File: config.mk
export PLATFORM = asap7
export DESIGN_NAME = rr_out_port
export DESIGN_NICKNAME = d
export VERILOG_FILES = /design/src/rtl/rr_out_port_pkg.sv /design/src/rtl/rr_out_port_fifo.sv /design/src/rtl/rr_out_port.sv
export SDC_FILE = /design/constraint.sdc
export NUM_CORES = 1
export LEC_CHECK = 0
export ABC_CLOCK_PERIOD_IN_PS = 316
export BUFFER_PORTS_ARGS = -buffer_cell BUFx2_ASAP7_75t_R
export CELL_PAD_IN_SITES_DETAIL_PLACEMENT = 1
export CELL_PAD_IN_SITES_GLOBAL_PLACEMENT = 2
export CORE_UTILIZATION = 41
export CORNER = BC
export DETAILED_ROUTE_END_ITERATION = 8
export PLACE_DENSITY_LB_ADDON = 0.1
export SLEW_MARGIN = 30
export SYNTH_ARGS = -nofsm -noshare
export SYNTH_HDL_FRONTEND = slang
export SYNTH_SLANG_ARGS = --single-unit
export TNS_END_PERCENT = 100
File: constraint.sdc
# times in ps, capacitances in fF
create_clock -name clk -period 316 [get_ports clk]
set_clock_uncertainty 15 [all_clocks]
set_input_delay 63.2 -clock clk [delete_from_list [all_inputs] [get_ports clk]]
set_output_delay 63.2 -clock clk [all_outputs]
set_load 1 [all_outputs]
File: src/rtl/rr_out_port_pkg.sv
// Shared NoC definitions: packet type, packet byte count and serializer states.
package rr_out_port_pkg;

  localparam int PKT_BYTES = 4;
  localparam int PKT_W     = 8 * PKT_BYTES;

  typedef struct packed {
    logic [7:0]  dest_id;
    logic [23:0] body;
  } pkt_t;

  typedef enum logic {IDLE, SEND} ser_state_t;

  // idx counts byte lanes from the least significant end of the packet.
  function automatic logic [7:0] pkt_byte(input pkt_t p, input logic [1:0] idx);
    logic [PKT_W-1:0] raw;
    raw = p;
    return raw[{idx, 3'b000} +: 8];
  endfunction

endpackage

File: src/rtl/rr_out_port_fifo.sv
// Packet FIFO: DEPTH entries, power-of-two depth so pointers wrap naturally.
module pkt_fifo
  import rr_out_port_pkg::*;
#(
  parameter int DEPTH = 4
) (
  input  logic                       clk,
  input  logic                       rst_b,
  input  logic                       wr_en,
  input  pkt_t                       wr_data,
  input  logic                       rd_en,
  output pkt_t                       rd_data,
  output logic                       full,
  output logic                       empty,
  output logic [$clog2(DEPTH+1)-1:0] count
);

  localparam int AW = (DEPTH > 1) ? $clog2(DEPTH) : 1;
  localparam int CW = $clog2(DEPTH + 1);

  pkt_t          mem_q [DEPTH];
  logic [AW-1:0] wr_ptr_q, wr_ptr_d;
  logic [AW-1:0] rd_ptr_q, rd_ptr_d;
  logic [CW-1:0] count_q, count_d;
  logic          wr_ok, rd_ok;

  assign full    = (count_q == CW'(DEPTH));
  assign empty   = (count_q == '0);
  assign count   = count_q;
  assign rd_data = mem_q[rd_ptr_q];
  assign wr_ok   = wr_en && !full;
  assign rd_ok   = rd_en && !empty;

  always_comb begin
    wr_ptr_d = wr_ok ? wr_ptr_q + 1'b1 : wr_ptr_q;
    rd_ptr_d = rd_ok ? rd_ptr_q + 1'b1 : rd_ptr_q;
    count_d  = count_q + CW'(wr_ok) - CW'(rd_ok);
  end

  always_ff @(posedge clk or negedge rst_b) begin
    if (!rst_b) begin
      wr_ptr_q <= '0;
      rd_ptr_q <= '0;
      count_q  <= '0;
    end else begin
      wr_ptr_q <= wr_ptr_d;
      rd_ptr_q <= rd_ptr_d;
      count_q  <= count_d;
    end
  end

  // Storage is data only; validity is tracked entirely by count/pointers.
  always_ff @(posedge clk) begin
    if (wr_ok) mem_q[wr_ptr_q] <= wr_data;
  end

endmodule

File: src/rtl/rr_out_port.sv
// Output port: arbitrates input channels into a packet FIFO and serializes
// each packet MSB byte first to the downstream node.
module rr_out_port
  import rr_out_port_pkg::*;
#(
  parameter int NUM_IN   = 4,
  parameter int DEPTH    = 4,
  parameter int ARB_MODE = 0
) (
  input  logic                       clk,
  input  logic                       rst_b,
  input  pkt_t [NUM_IN-1:0]          pkts_in,
  input  logic [NUM_IN-1:0]          pkts_avail,
  output logic [NUM_IN-1:0]          pkt_accept,
  input  logic                       free,
  output logic                       put,
  output logic [7:0]                 payload_out,
  output logic                       full,
  output logic [$clog2(DEPTH+1)-1:0] count
);

  localparam int LGW = (NUM_IN > 1) ? $clog2(NUM_IN) : 1;

  logic [LGW-1:0] last_grant_q, last_grant_d, win_idx;
  ser_state_t     state_q, state_d;
  logic [1:0]     byte_cnt_q, byte_cnt_d;
  pkt_t           shift_q, shift_d;
  pkt_t           head;
  logic           empty, pop, push;
  int             cand;

  // Candidates are visited lowest priority first so the last hit wins.
  always_comb begin
    pkt_accept = '0;
    win_idx    = '0;
    cand       = 0;
    if (rst_b && !full) begin
      for (int i = NUM_IN; i >= 1; i--) begin
        if (ARB_MODE == 1) begin
          cand = i - 1;
        end else begin
          cand = int'(last_grant_q) + i;
          if (cand >= NUM_IN) cand = cand - NUM_IN;
        end
        if (pkts_avail[cand[LGW-1:0]]) begin
          pkt_accept                 = '0;
          pkt_accept[cand[LGW-1:0]]  = 1'b1;
          win_idx                    = cand[LGW-1:0];
        end
      end
    end
  end

  assign push         = |pkt_accept;
  assign last_grant_d = push ? win_idx : last_grant_q;

  always_ff @(posedge clk or negedge rst_b) begin
    if (!rst_b) last_grant_q <= LGW'(NUM_IN - 1);
    else        last_grant_q <= last_grant_d;
  end

  pkt_fifo #(.DEPTH(DEPTH)) u_fifo (
    .clk     (clk),
    .rst_b   (rst_b),
    .wr_en   (push),
    .wr_data (pkts_in[win_idx]),
    .rd_en   (pop),
    .rd_data (head),
    .full    (full),
    .empty   (empty),
    .count   (count)
  );

  assign pop = (state_q == IDLE) && !empty && free;

  always_comb begin
    state_d    = state_q;
    byte_cnt_d = byte_cnt_q;
    shift_d    = shift_q;
    case (state_q)
      IDLE: begin
        if (pop) begin
          state_d    = SEND;
          byte_cnt_d = 2'd0;
          shift_d    = head;
        end
      end
      SEND: begin
        byte_cnt_d = byte_cnt_q + 2'd1;
        if (byte_cnt_q == 2'(PKT_BYTES - 1)) state_d = IDLE;
      end
      default: state_d = IDLE;
    endcase
  end

  always_ff @(posedge clk or negedge rst_b) begin
    if (!rst_b) begin
      state_q    <= IDLE;
      byte_cnt_q <= 2'd0;
    end else begin
      state_q    <= state_d;
      byte_cnt_q <= byte_cnt_d;
    end
  end

  always_ff @(posedge clk) begin
    shift_q <= shift_d;
  end

  assign put         = (state_q == SEND);
  assign payload_out = put ? pkt_byte(shift_q, 2'(PKT_BYTES - 1) - byte_cnt_q) : 8'h00;

endmodule
**Word level (Yosys, flattened, before mapping)**

Memory sizes are Yosys's and may differ from the RTL's. A register that Yosys moved wholly into a read port is not among the register bits.
Index checks and enable logic that the tools add are counted.

- Add/sub/neg operators: 14
- Multiply operators: 0
- Divide/modulo/power cells: 0
- $lt $le $gt $ge: 13
- Eq/ne operators: 3
- Shift operators: 1
- Muxes and demuxes: 44
- Bitwise gates (word level): 1
- Reductions and logical operators: 14

Operators by type and width:

| kind | count |
|---|---|
| binary-select mux 32 bit (select 2 bit) | 1 |
| 2-to-1 mux 32 bit | 1 |
| variable part select 32 x 6 -> 8 bit | 1 |
| 2-to-1 mux 2 bit | 14 |
| 2-to-1 mux 4 bit | 5 |
| less-than comparator 2 x 3 -> 1 bit, second input constant | 5 |
| 2-to-1 mux 1 bit | 12 |
| >= comparator 3 bit, second input constant | 3 |
| logical AND 1 bit | 9 |
| binary-select mux 1 bit (select 2 bit) | 4 |
| demux 1 bit (select 2 bit) | 4 |
| >= comparator 2 x 1 -> 1 bit, second input constant | 4 |
| 2-to-1 mux 8 bit | 1 |
| subtractor 2 x 1 -> 2 bit, second input constant | 4 |
| adder 2 x 1 -> 2 bit, second input constant | 3 |
| adder 2 x 2 -> 3 bit, second input constant | 2 |
| adder 2 x 3 -> 4 bit, second input constant | 1 |
| >= comparator 4 x 3 -> 1 bit, second input constant | 1 |
| case mux 2 bit (2 select lines) | 1 |
| OR reduction 4 bit | 1 |
| adder 2 x 1 -> 3 bit, second input constant | 1 |
| adder 3 x 1 -> 3 bit | 1 |
| equality test 3 bit, second input constant | 1 |
| zero test 3 bit | 1 |
| 8 further kinds | 9 |

- Flip-flop bits (word level): 12
- Latch bits: 0
- Memory bits (writable): 128
- Memory bits (read-only): 0
- Word-level logic and storage cells: 97
- Memories: 1

Memory list:

| name | depth | width | rd ports | clocked after Yosys merged registers in | wr ports | RTL line | text |
|---|---|---|---|---|---|---|---|
| u_fifo.mem_q | 4 | 32 | 1 | 1 | 1 | rr_out_port_fifo.sv:21 | `pkt_t mem_q [DEPTH];` |

**Depth between registers and ports, before layout**

Gate-level depths: netlist (run 1).

- Word-level depth: 17
- Mapped depth: 9
- Gate-level depth less buffers: 8

**Cells and area by module**

From an unflattened synthesis (run 1), not the netlist that was laid out.

- Cell total of the unflattened synthesis: 1132
- Area, all modules: 142.199 µm²

Modules (own cells, without submodules):

| module | times used | cells each | area an instance (µm²) |
|---|---|---|---|
| pkt_fifo | 1 | 707 | 90.877 |
| rr_out_port | 1 | 425 | 51.322 |

**Least setup slack after synthesis (run 1)**

Ideal clock, no wire load.

- Kind: input to output
- From: in pkts_avail[1]
- To: out pkt_accept[1]
- Data arrival time: 193.9 ps
- Slack: 43.9 ps
- Cell stages on the path: 7
- Path buffers: 2
- Cell sequence: BUFx6f -> INVx1 -> AO21x1 -> AO21x1 -> NAND2x1 -> BUFx2 -> AND4x1

- Cells in the longest elaborated chain, start to end: 7
- Elaborated cells on any way between the ends: 13
- Those cells by class: mux (13)

Ends and longest elaborated chain:

| what | RTL line | text |
|---|---|---|
| start, declared | rr_out_port.sv:13 | `input logic [NUM_IN-1:0] pkts_avail,` |
| binary-select mux 1 bit (select 2 bit) | rr_out_port.sv:45 | `if (pkts_avail[cand[LGW-1:0]]) begin` |
| 2-to-1 mux 1 bit (not written as such) | rr_out_port.sv:45 |  |
| 2-to-1 mux 4 bit (3 in series) | rr_out_port.sv:45 |  |
| 2-to-1 mux 4 bit (*) | rr_out_port.sv:45 |  |
| 2-to-1 mux 4 bit (*) | rr_out_port.sv:37 | `if (rst_b && !full) begin` |
| end, declared | rr_out_port.sv:14 | `output logic [NUM_IN-1:0] pkt_accept,` |

Every way passes the cells marked *; elsewhere a longest branch is shown, timed or not. The select of a mux whose other input is x is not followed.

**Worst setup path in the final report (run 1)**

- From: reg last_grant_q[1]
- To: out pkt_accept[1]

- Cells in the longest elaborated chain, start to end: 13
- Elaborated cells on any way between the ends: 53
- Those cells by class: add/sub (8); order compare (12); mux (29); reduce/logical (4)

Ends and longest elaborated chain:

| what | RTL line | text |
|---|---|---|
| start, declared | rr_out_port.sv:24 | `logic [LGW-1:0] last_grant_q, last_grant_d, win_idx;` |
| start signal, assigned | rr_out_port.sv:58 | `if (!rst_b) last_grant_q <= LGW'(NUM_IN - 1);` |
| start signal, assigned | rr_out_port.sv:59 | `else last_grant_q <= last_grant_d;` |
| adder 2 x 3 -> 4 bit | rr_out_port.sv:42 | `cand = int'(last_grant_q) + i;` |
| >= comparator 4 x 3 -> 1 bit or subtractor 2 x 1 -> 2 bit (tied branches) | rr_out_port.sv:43 | `if (cand >= NUM_IN) cand = cand - NUM_IN;` |
| 2-to-1 mux 2 bit | rr_out_port.sv:43 |  |
| 2-to-1 mux 2 bit | rr_out_port.sv:37 |  |
| less-than comparator 2 x 3 -> 1 bit (not written as such) or >= comparator 2 x 1 -> 1 bit (tied branches) | rr_out_port.sv:47 | `pkt_accept[cand[LGW-1:0]] = 1'b1;` |
| logical AND 1 bit (not written as such) | rr_out_port.sv:47 |  |
| 2-to-1 mux 1 bit (not written as such) | rr_out_port.sv:47 |  |
| demux 1 bit (select 2 bit) | rr_out_port.sv:47 |  |
| 2-to-1 mux 4 bit (3 in series) | rr_out_port.sv:45 |  |
| 2-to-1 mux 4 bit (*) | rr_out_port.sv:45 |  |
| 2-to-1 mux 4 bit (*) | rr_out_port.sv:37 |  |

Marked as above.

==> results.md, run 1 <==
- Die height: 21.4 um
- Final net count: 1293
- Max IR drop VDD: 6600 uV
- R2R setup slack: 27 ps
- PwrDens: 33000 nW/um^2
- Max Freq: 3200 MHz
- Avg WL per Cell: 2.77 um
- FILL cells: 2225
- Overall Power: 5710 uW
- Mean Syn Cell Area: 0.151 sq um
- Post-place setup slack: 29.5 ps
- M3 routed WL: 1710 um
- Diode count: 0
- TritonCTS Buffers: 17
- Critical path endpoint category: output pin
- Int Pwr: 3480 uW
- Drt via density: 7.76
- Unrepaired setup endpoints after global routing: true
- Clk pwr share: 0.120
- Crit share post-route: 0.989
- Crit path capture: pkt_accept[1]
- Critical Path Fanout Max: 5
- Vias in the first global route: 9783
- CTS Sinks: 172
- Worst slew pin tran: 110 ps
- Final cell count without fillers: 1312
- Logic pwr share: 0.535
- CTS max path bufs: 2
- Sequential area share after synthesis: 0.333
- Gpl congestion: 0.544
- Critical path type: reg2out
- Final setup fails: 0
- First-pass GRT wire length: 5460 um
- Synth Register Bits: 172
- TritonCTS clock tree: done
- Multi-input gate area: 91.8 sq um
- R2r worst-path depth: 6
- Die ar.: 457 sq um
- Final WS setup: 3.36 ps
- Cells after synthesis: 1017
- Die width: 21.4 um
- Largest net degree at the start of global routing: 87
- DR vias: 10200
- Switching share of total power: 0.391
- I/O Pins: 152
- Hpwl dp: 2660 um
- Core Rows: 71
- Slew margin rel.: 0.656
- Inst Count DP: 1269
- Crit path DAT: 234 ps
- Final hold vios: 0
- Final Slew Violations: 0
- DRT antenna net count: 0
- Launch point of the worst path: last_grant_q[1]
- Fin crit period: 313 ps
- Detailed Route WL: 3630 um
- MaxCap Viol Count: 0
- DR iter-0 viols: 264
- Switching power total: 2240 uW
- Min-delay worst type: in2async
- WL M2: 1610 um
- Post-synth cell types: 34
- Share of cells above drive strength 1: 0.494
- Starting density of the core: 0.415
- Setup TNS: 0 ps
- Placed Area: 166 sq um
- Status: finished, final reports clean
- Cell Area, Synth: 154 sq um
- CORE AREA: 371 sq um
- P_leak: 0.0913 uW
- PortBufs: 151
- Layout area overhead: 12.4%
- Reg-to-Reg End: u_fifo.mem_q[1][16]
- Worst EP required: 238 ps
- Clock Tree Root: BUFx4
- Storage element area: 51.2 sq um
- Grt ovf: 0
- Reg2Reg Launch Point: last_grant_q[0]
- Post-route cell area: 173 sq um
- Clock slew at reported path FFs: 14 ps
- Crit path launch type: flip-flop
- H-tree levels: 4
- GRT Overall Usage: 0.0969
- Post-route DRC: 0
- Sequential share of power: 0.345
- Detailed Routing Iterations Pass 1: 4
- Skew-Pair Late Insertion Delay: 64 ps
- Yosys warning count: 1
- M4 Routed Length: 208 um
==> synthesized netlist by cell type <==
cell type | count | area (sq um)
DFFHQNx1 | 160 | 46.7
NOR2x1 | 144 | 12.6
AO31x2 | 129 | 30.1
OA211x2 | 82 | 9.56
BUFx2 | 72 | 5.25
NAND2x1 | 67 | 5.86
INVx1 | 63 | 2.76
AND3x1 | 41 | 3.59
AND2x2 | 36 | 3.15
AOI21x1 | 35 | 4.08
AO211x2 | 33 | 7.70
AO221x2 | 29 | 4.65
AO221x1 | 25 | 3.65
AO21x1 | 21 | 1.84
BUFx3 | 16 | 1.40
AND4x1 | 13 | 1.33
DFFASRHQNx1 | 12 | 4.55
OA21x2 | 9 | 0.919
BUFx6f | 6 | 0.875
XNOR2x2 | 5 | 0.802
OAI21x1 | 3 | 0.350
BUFx12f | 2 | 0.525
OR2x2 | 2 | 0.175
XOR2x2 | 2 | 0.321
AO21x2 | 1 | 0.102
AO22x1 | 1 | 0.131
BUFx4f | 1 | 0.117
FAx1 | 1 | 0.204
INVx2 | 1 | 0.0583
NAND2x2 | 1 | 0.146
NOR3x1 | 1 | 0.160
OA222x2 | 1 | 0.175
OR3x2 | 1 | 0.102
TIEHIx1 | 1 | 0.0437
==> worst min path at each step <==
stage                         end  cells after the start  slack (ps)
2_1_floorplan          shift_q[1]                      1          20
3_3_place_gp          shift_q[23]                      1          22
3_5_place_dp           shift_q[1]                      1          21
4_1_cts           u_fifo.count[0]                      3          12
5_1_grt        u_fifo.wr_ptr_q[0]                      3          11
6_report          u_fifo.count[0]                      3          15
==> stage by stage <==
step	util	hold WS (ps)
final	0.467	14.7
after global routing	0.467	11.5
after CTS	0.466	12.3
after detailed placement	0.449	21.5
after global placement	0.449	21.8
after floorplan	-	20.1
==> what timing repair did <==
action,in CTS,in global routing
hold endpoints to repair,5,0
hold buffers,1,0
pin swaps,4,2
gates resized for setup,3,0
setup endpoints to repair,1,9
setup buffers,6,4
==> state kept, by name, summed over array words and instances, names as in the netlist <==
signal           flops
shift_q             32
put                  1
last_grant_q         2
byte_cnt_q           2
u_fifo.rd_ptr_q      2
u_fifo.wr_ptr_q      2
u_fifo.count         3
u_fifo.mem_q       128
==> power by group through the flow <==
stage / Combinational (uW) / Sequential (uW) / Clock, uW
finish: 3060 / 1970 / 685
global placement: 3010 / 2010 / 0
floorplan: 2710 / 1940 / 0
global route: 3200 / 2000 / 720
CTS: 3060 / 1980 / 695
detailed placement: 3030 / 2010 / 0
==> cells by family after synthesis <==
group / synth area share
AOI/OAI and AO/OA: 0.411
xor gates and xnor gates: 0.00729
DFF: 0.333
buffers and inverters: 0.0713
and+or+nand+nor: 0.176
adders and majority gates: 0.00133
other: 0.000284
==> layout make-up <==
type                       instances  share of cell area
multi-input combinational        683               0.530
clock buffer                      17              0.0195
timing repair buffer             207              0.0983
inverter                          64              0.0164
tie                               12             0.00303
tap                              142              0.0239
sequential                       172               0.296
clock inverter                    15              0.0128
==> worst max-delay path, stage by stage (launching register included) <==
cell and delay (ps):
DFFASRHQNx1 58, BUFx6f 21, AND3x1 14, AO21x2 21, NAND2x1 11, AND4x1 27
BUFx3 16
==> layout by cell type, fill, tap and decap left out, types with 13 or more instances in the layout <==
cell / netlist / routed
BUFx3: 16 / 37
AO21x1: 21 / 20
AO211x2: 33 / 33
AND3x1: 41 / 37
INVx1: 63 / 61
NOR2x1: 144 / 144
AO31x2: 129 / 129
AOI21x1: 35 / 35
AO221x2: 29 / 29
BUFx10: 0 / 16
BUFx6f: 6 / 19
DFFHQNx1: 160 / 160
AND4x1: 13 / 13
BUFx2: 72 / 151
AND2x2: 36 / 36
NAND2x1: 67 / 67
AO221x1: 25 / 25
OA211x2: 82 / 82
==> per-layer routing <==
metal	track usage	up-vias	share of wire
M3	0.190	375	0.47
M5	0.0227	0	0.029
M4	0.0251	110	0.057
M7	0	-	0
M6	0	0	0
M1	-	3960	-
M2	0.234	5736	0.44
Power figures use the tool's default switching activity.
==> inputs of run 2 (changes only) <==
--- a/config.mk
+++ b/config.mk
@@ -9,7 +9,7 @@
 export BUFFER_PORTS_ARGS = -buffer_cell BUFx2_ASAP7_75t_R
 export CELL_PAD_IN_SITES_DETAIL_PLACEMENT = 1
 export CELL_PAD_IN_SITES_GLOBAL_PLACEMENT = 2
-export CORE_UTILIZATION = 41
+export CORE_UTILIZATION = 30
 export CORNER = BC
 export DETAILED_ROUTE_END_ITERATION = 8
 export PLACE_DENSITY_LB_ADDON = 0.1
==> run 2 against run 1 <==
Net effect:
- combinational power is essentially flat
- non-clock buffer count decreased by 2
- sequential cell count unchanged
- utilization decreased by 12 points
- final cell count increased by 1.7%
- sequential share of layout area is 0.61 points lower
- first-iteration DRC count is 24% lower
- hold slack better by 0.53 ps
- cell area increased by 2.1%
- sequential power about the same
==> results.md, run 2 (synthesis gave the netlist of run 1 again) <==
- Status: finished, final reports clean
- R2r worst-path depth: 7 (+1)
- Reg2Reg Launch Point: last_grant_q[1]
- Commonest non-fill, non-tap cell in the layout: DFFHQNx1
- Crit path launch type: flip-flop
- Diode count: 0 (unchanged)
- Min-delay worst type: in2async
- Critical path type: reg2out
- CTS max path bufs: 2 (unchanged)
- Gpl congestion: 0.530 (-2.5%)
- Starting density of the core: 0.304 (-0.111)
- Worst EP required: 238 ps (about the same)
- DR iter-0 viols: 201 (-24%)
- Post-route cell area: 177 sq um (+2.1%)
- PortBufs: 151 (unchanged)
- Die height: 24.6 um (+15%)
- First-pass GRT wire length: 6030 um (+10%)
- Clock Tree Root: BUFx8
- Setup TNS: 0 ps (unchanged)
- TritonCTS Buffers: 17 (unchanged)
- Largest Register: u_fifo.mem_q
- Hpwl dp: 2830 um (+6.5%)
- Slew margin rel.: 0.590 (-0.0667)
- Max Freq: 3240 MHz (+1.3%)
- Share of cells above drive strength 1: 0.493 (-0.000866)
- R2R setup slack: 36 ps (+10 ps)
- Max IR drop VDD: 7680 uV (+16%)
- FILL cells: 2616 (+18%)
- P_leak: 0.0953 uW (+4.4%)
- Core Rows: 83 (+17%)
- H-tree levels: 4 (unchanged)
- Fin Hold WS: 15.2 ps (+0.534 ps)
- Final WS setup: 7.27 ps (+3.91 ps)
- Largest net degree at the start of global routing: 47 (-46%)
- Die width: 24.6 um (+15%)
- Unrepaired setup endpoints after global routing: true
- Crit path DAT: 231 ps (-4 ps)
- Skew-Pair Late Insertion Delay: 63 ps (-2 ps)
- Post-place setup slack: 27.6 ps (-1.90 ps)
- Final setup fails: 0 (unchanged)
- Critical Path Fanout Max: 4 (-1)
- Most frequent cells in the layout: DFFHQNx1 (160), BUFx2 (151), NOR2x1 (144)
- Reg-to-Reg End: u_fifo.mem_q[0][20]
- Die ar.: 608 sq um (+33%)
- Avg WL per Cell: 3.10 um (+12%)
- Grt ovf: 0 (unchanged)
- Detailed Routing Iterations Pass 1: 5 (+1)
- Drt via density: 7.73 (-0.36%)
- PwrDens: 34800 nW/um^2 (+5.4%)
- Layout area overhead: 14.8%
- Detailed Route WL: 4140 um (+14%)
- Placed Area: 167 sq um (+0.25%)
- I/O Pins: 152 (unchanged)
- Crit share post-route: 0.977 (-0.0124)
- TritonCTS clock tree: done
- Fin crit period: 309 ps (-3.91 ps)
- Number of flip-flops in the largest register: 128 (unchanged)
- Post-route DRC: 0 (unchanged)
- Launch point of the worst path: last_grant_q[1]
- Final Slew Violations: 0 (unchanged)
- GRT Overall Usage: 0.0829 (-0.0140)
- CTS Sinks: 172 (unchanged)
- DR vias: 10300 (+1.3%)
- Vias in the first global route: 9882 (+1.0%)
- Final hold vios: 0 (unchanged)
- MaxCap Viol Count: 0 (unchanged)
- Clock slew at reported path FFs: 11 ps (-3 ps)
- DRT antenna net count: 0 (unchanged)
- Worst slew pin tran: 131 ps (+21.4 ps)
- CORE AREA: 506 sq um (+36%)
- Final net count: 1291 (-0.15%)
- Overall Power: 6150 uW (+7.6%)
- Critical path endpoint category: output pin
[run 2: cell count changes in the layout (fill, tap and decap cells not counted), sizes merged]
cell	delta
BUF	+6
CKINVDC	-3
INV	-5
[run 2: routing by layer]
layer / routed length (um) / vias up / share of wire / GRT usage
M7: 0 / - / 0 / 0
M6: 0 / 0 / 0 / 0
M5: 145 / 0 / 0.035 / 0.0262
M4: 201 / 114 / 0.049 / 0.0242
M3: 1860 / 359 / 0.45 / 0.153
M2: 1930 / 5885 / 0.47 / 0.203
M1: - / 3956 / - / -
[run 2: critical path, cell delays in order, from the launching register on]
cell and delay (ps):
DFFASRHQNx1 52, BUFx3 23, OR2x2 19, OA222x2 25, INVx1 7, AND4x1 26
BUFx3 15
[run 2: area by class of cell]
type	instances	area (sq um)	area share
tie	12	0.525	0.00297
multi-input combinational	683	91.9	0.520
sequential	172	51.2	0.290
inverter	64	2.83	0.0160
clock inverter	7	0.889	0.00503
tap	166	4.84	0.0274
clock buffer	25	7.46	0.0422
timing repair buffer	205	17.1	0.0966
[run 2: how the worst max path moves through the flow]
stage                           to  slack [ps]  depth (start not counted)
2_1_floorplan        pkt_accept[1]          44                          7
3_3_place_gp   u_fifo.mem_q[2][18]          28                          8
3_5_place_dp   u_fifo.mem_q[2][18]          28                          8
4_1_cts              pkt_accept[1]          -4                          6
5_1_grt              pkt_accept[1]          -2                          6
6_report             pkt_accept[1]           7                          6
[run 2: repair_timing]
item / CTS / global route
endpoints found under the setup margin: 2 / 1
hold buffers: 1 / 0
gates resized for setup: 1 / 3
endpoints found under the hold margin: 3 / 0
pin swaps: 3 / 3
setup buffers: 6 / 8
[run 2: report_power, final]
group / internal (uW) / total [uW] / switching [uW]
clock network: 697 / 1080 / 386
logic: 1530 / 3090 / 1560
registers: 1620 / 1970 / 349
[run 2: stage by stage]
| stage | utilization | instances |
|---|---|---|
| finish | 0.349 | 1334 |
| global route | 0.349 | 1334 |
| CTS | 0.348 | 1326 |
| detailed placement | 0.330 | 1287 |
| global placement | 0.330 | 1287 |
| floorplan | - | 1028 |
==> inputs of run 3 (changes only) <==
--- a/config.mk
+++ b/config.mk
@@ -5,7 +5,7 @@
 export SDC_FILE = /design/constraint.sdc
 export NUM_CORES = 1
 export LEC_CHECK = 0
-export ABC_CLOCK_PERIOD_IN_PS = 316
+export ABC_CLOCK_PERIOD_IN_PS = 260
 export BUFFER_PORTS_ARGS = -buffer_cell BUFx2_ASAP7_75t_R
 export CELL_PAD_IN_SITES_DETAIL_PLACEMENT = 1
 export CELL_PAD_IN_SITES_GLOBAL_PLACEMENT = 2
==> constraint.sdc (replaced) <==
# times in ps, capacitances in fF
create_clock -name clk -period 260 [get_ports clk]
set_clock_uncertainty 15 [all_clocks]
set_input_delay 52 -clock clk [delete_from_list [all_inputs] [get_ports clk]]
set_output_delay 52 -clock clk [all_outputs]
set_load 1 [all_outputs]
==> run 3 against run 2 <==
Net effect:
- the flow now finishes with violations (setup timing)
- combinational power increased by 31%
- global-route usage decreased by 0.15 points
- final cell count increased by 3.9%
- clock power increased by 11%
- via count increased by 2.0%
- total power increased by 24%
- hold slack got worse by 7.0 ps
- critical path depth unchanged
- first-iteration DRC count increased by 13%
- sequential power increased by 21%
- register-to-register slack got worse by 40 ps
- critical path type unchanged
- critical endpoint unchanged
==> results.md, run 3 (synthesis gave the netlist of run 1 again) <==
- Status: complete, but fails checks
- Failing checks: setup timing
- Crit path DAT: 222 ps (-8 ps)
- GRT Overall Usage: 0.0814 (-0.00148)
- CTS max path bufs: 2 (unchanged)
- Unrepaired setup endpoints after global routing: true
- Slew margin rel.: 0.608 (+0.0186)
- Clock Tree Root: BUFx8
- Clock slew at reported path FFs: 12 ps (about the same)
- DRT antenna net count: 0 (unchanged)
- Die height: 24.6 um (unchanged)
- Crit path launch type: flip-flop
- Share of cells above drive strength 1: 0.521 (+0.0282)
- Number of flip-flops in the largest register: 128 (unchanged)
- Setup TNS: -174 ps (-174 ps)
- Worst slew pin tran: 125 ps (-5.95 ps)
- Post-place setup slack: -6.33 ps (-33.9 ps)
- Crit share post-route: 1.11
- Hpwl dp: 2940 um (+3.9%)
- P_leak: 0.102 uW (+6.8%)
- Final cell count without fillers: 1386 (+3.9%)
- Final WS setup: -29.4 ps (-36.6 ps)
- Critical path endpoint category: output pin
- Diode count: 0 (unchanged)
- PwrDens: 41700 nW/um^2 (+20%)
- Largest Register: u_fifo.mem_q
- Final setup fails: 35 (+35)
- Final net count: 1343 (+4.0%)
- Placed Area: 170 sq um (+1.9%)
- Max Freq: 3460 MHz
- Starting density of the core: 0.304 (unchanged)
- Final Slew Violations: 0 (unchanged)
- Fin crit period: 289 ps
- Most frequent cells in the layout: DFFHQNx1 (160), BUFx2 (145), NOR2x1 (144)
- Layout area overhead: 19.0%
- Detailed Route WL: 4170 um (+0.72%)
- PortBufs: 151 (unchanged)
- Core Rows: 83 (unchanged)
- Vias in the first global route: 9759 (-1.2%)
- Critical path type: reg2out
- First-pass GRT wire length: 5910 um (-2.0%)
- Post-route DRC: 0 (unchanged)
- Skew-Pair Late Insertion Delay: 64 ps (about the same)
- Die width: 24.6 um (unchanged)
- DR vias: 10500 (+2.0%)
- Final hold vios: 0 (unchanged)
- Max IR drop VDD: 8530 uV (+11%)
- Worst EP required: 193 ps (-45 ps)
- Die ar.: 608 sq um (unchanged)
- Grt ovf: 0 (unchanged)
- Inst Count DP: 1319 (+2.5%)
- H-tree levels: 4 (unchanged)
- Fin Hold WS: 8.19 ps (-7.05 ps)
- I/O Pins: 152 (unchanged)
- CTS Sinks: 172 (unchanged)
- TritonCTS clock tree: done
- Largest net degree at the start of global routing: 49 (+4.3%)
- Min-delay worst type: in2reg
- Commonest non-fill, non-tap cell in the layout: DFFHQNx1
- CORE AREA: 506 sq um (unchanged)
- Gpl congestion: 0.535 (+0.91%)
- Detailed Routing Iterations Pass 1: 5 (unchanged)
- DR iter-0 viols: 228 (+13%)
- Post-route cell area: 183 sq um (+3.7%)
- Avg WL per Cell: 3.01 um (-3.1%)
- Critical Path Fanout Max: 5 (+1)
- TritonCTS Buffers: 17 (unchanged)
- MaxCap Viol Count: 0 (unchanged)
- Drt via density: 7.59 (-1.8%)
run 3: cell types whose count changed in the layout (fill, tap and decap cells not counted), moves of 2 or more:
cell / previous run / this run
AND3x2: 4 / 2
AO221x1: 25 / 22
NAND2x1: 67 / 62
BUFx12f: 0 / 7
BUFx12: 5 / 1
BUFx6f: 17 / 34
BUFx2: 151 / 145
BUFx3: 36 / 69
BUFx4f: 1 / 3
INVx6: 1 / 4
BUFx24: 3 / 1
NAND2x2: 1 / 6
AO221x2: 29 / 32
run 3: path summary, 6_finish.rpt:
kind                            slack, ps                   to             from  cells past startpoint
worst min register to register         21           shift_q[3]       shift_q[3]                      1
worst min-delay path                    8  u_fifo.mem_q[3][28]      pkts_in[92]                      3
min in group asynchronous              12      u_fifo.count[0]            rst_b                      4
max in group asynchronous             166      last_grant_q[1]            rst_b                      5
worst max-delay path                  -29        pkt_accept[1]  last_grant_q[1]                      6
worst max register to register         -3  u_fifo.mem_q[2][12]  last_grant_q[1]                     11
run 3: critical path, cell delays in order, from the launching register on:
cell	delay (ps)
DFFASRHQNx1	50
BUFx3	22
OR2x2	18
OA222x2	23
INVx1	7
AND4x1	26
BUFx3	15
run 3: final cells by class:
type	instances	area (sq um)
Tie cell	12	0.525
Clock inverter	12	1.66
Fill cell	2731	323
Tap cell	166	4.84
Sequential cell	172	51.2
Clock buffer	20	6.05
Inverter	64	2.84
Timing Repair Buffer	257	23.7
Multi-Input combinational cell	683	92.3
run 3: timing repair:
item	4_1_cts	5_1_grt
hold endpoints to repair	12	0
gates resized for setup	22	36
cloned	4	5
setup buffers	14	11
pin swaps	10	97
hold buffers	3	0
setup endpoints to repair	13	40
run 3: where the power goes:
group	switching (uW)	internal [uW]	leakage (uW)
Sequential	413	1970	0.0262
Combinational	1980	2070	0.0686
Clock	489	707	0.00709
run 3: routing by layer:
metal	global-route usage	wire length, um	up-vias
M7	0	0	-
M6	0	0	0
M5	0.0282	160	2
M4	0.0222	207	129
M3	0.149	1880	378
M2	0.200	1920	5955
M1	-	-	4060
run 3: per-stage QoR:
step	power (uW)	util
floorplan	5650	-
global placement	6240	0.336
detailed placement	6250	0.336
CTS	7570	0.357
global route	7920	0.362
finish	7630	0.362
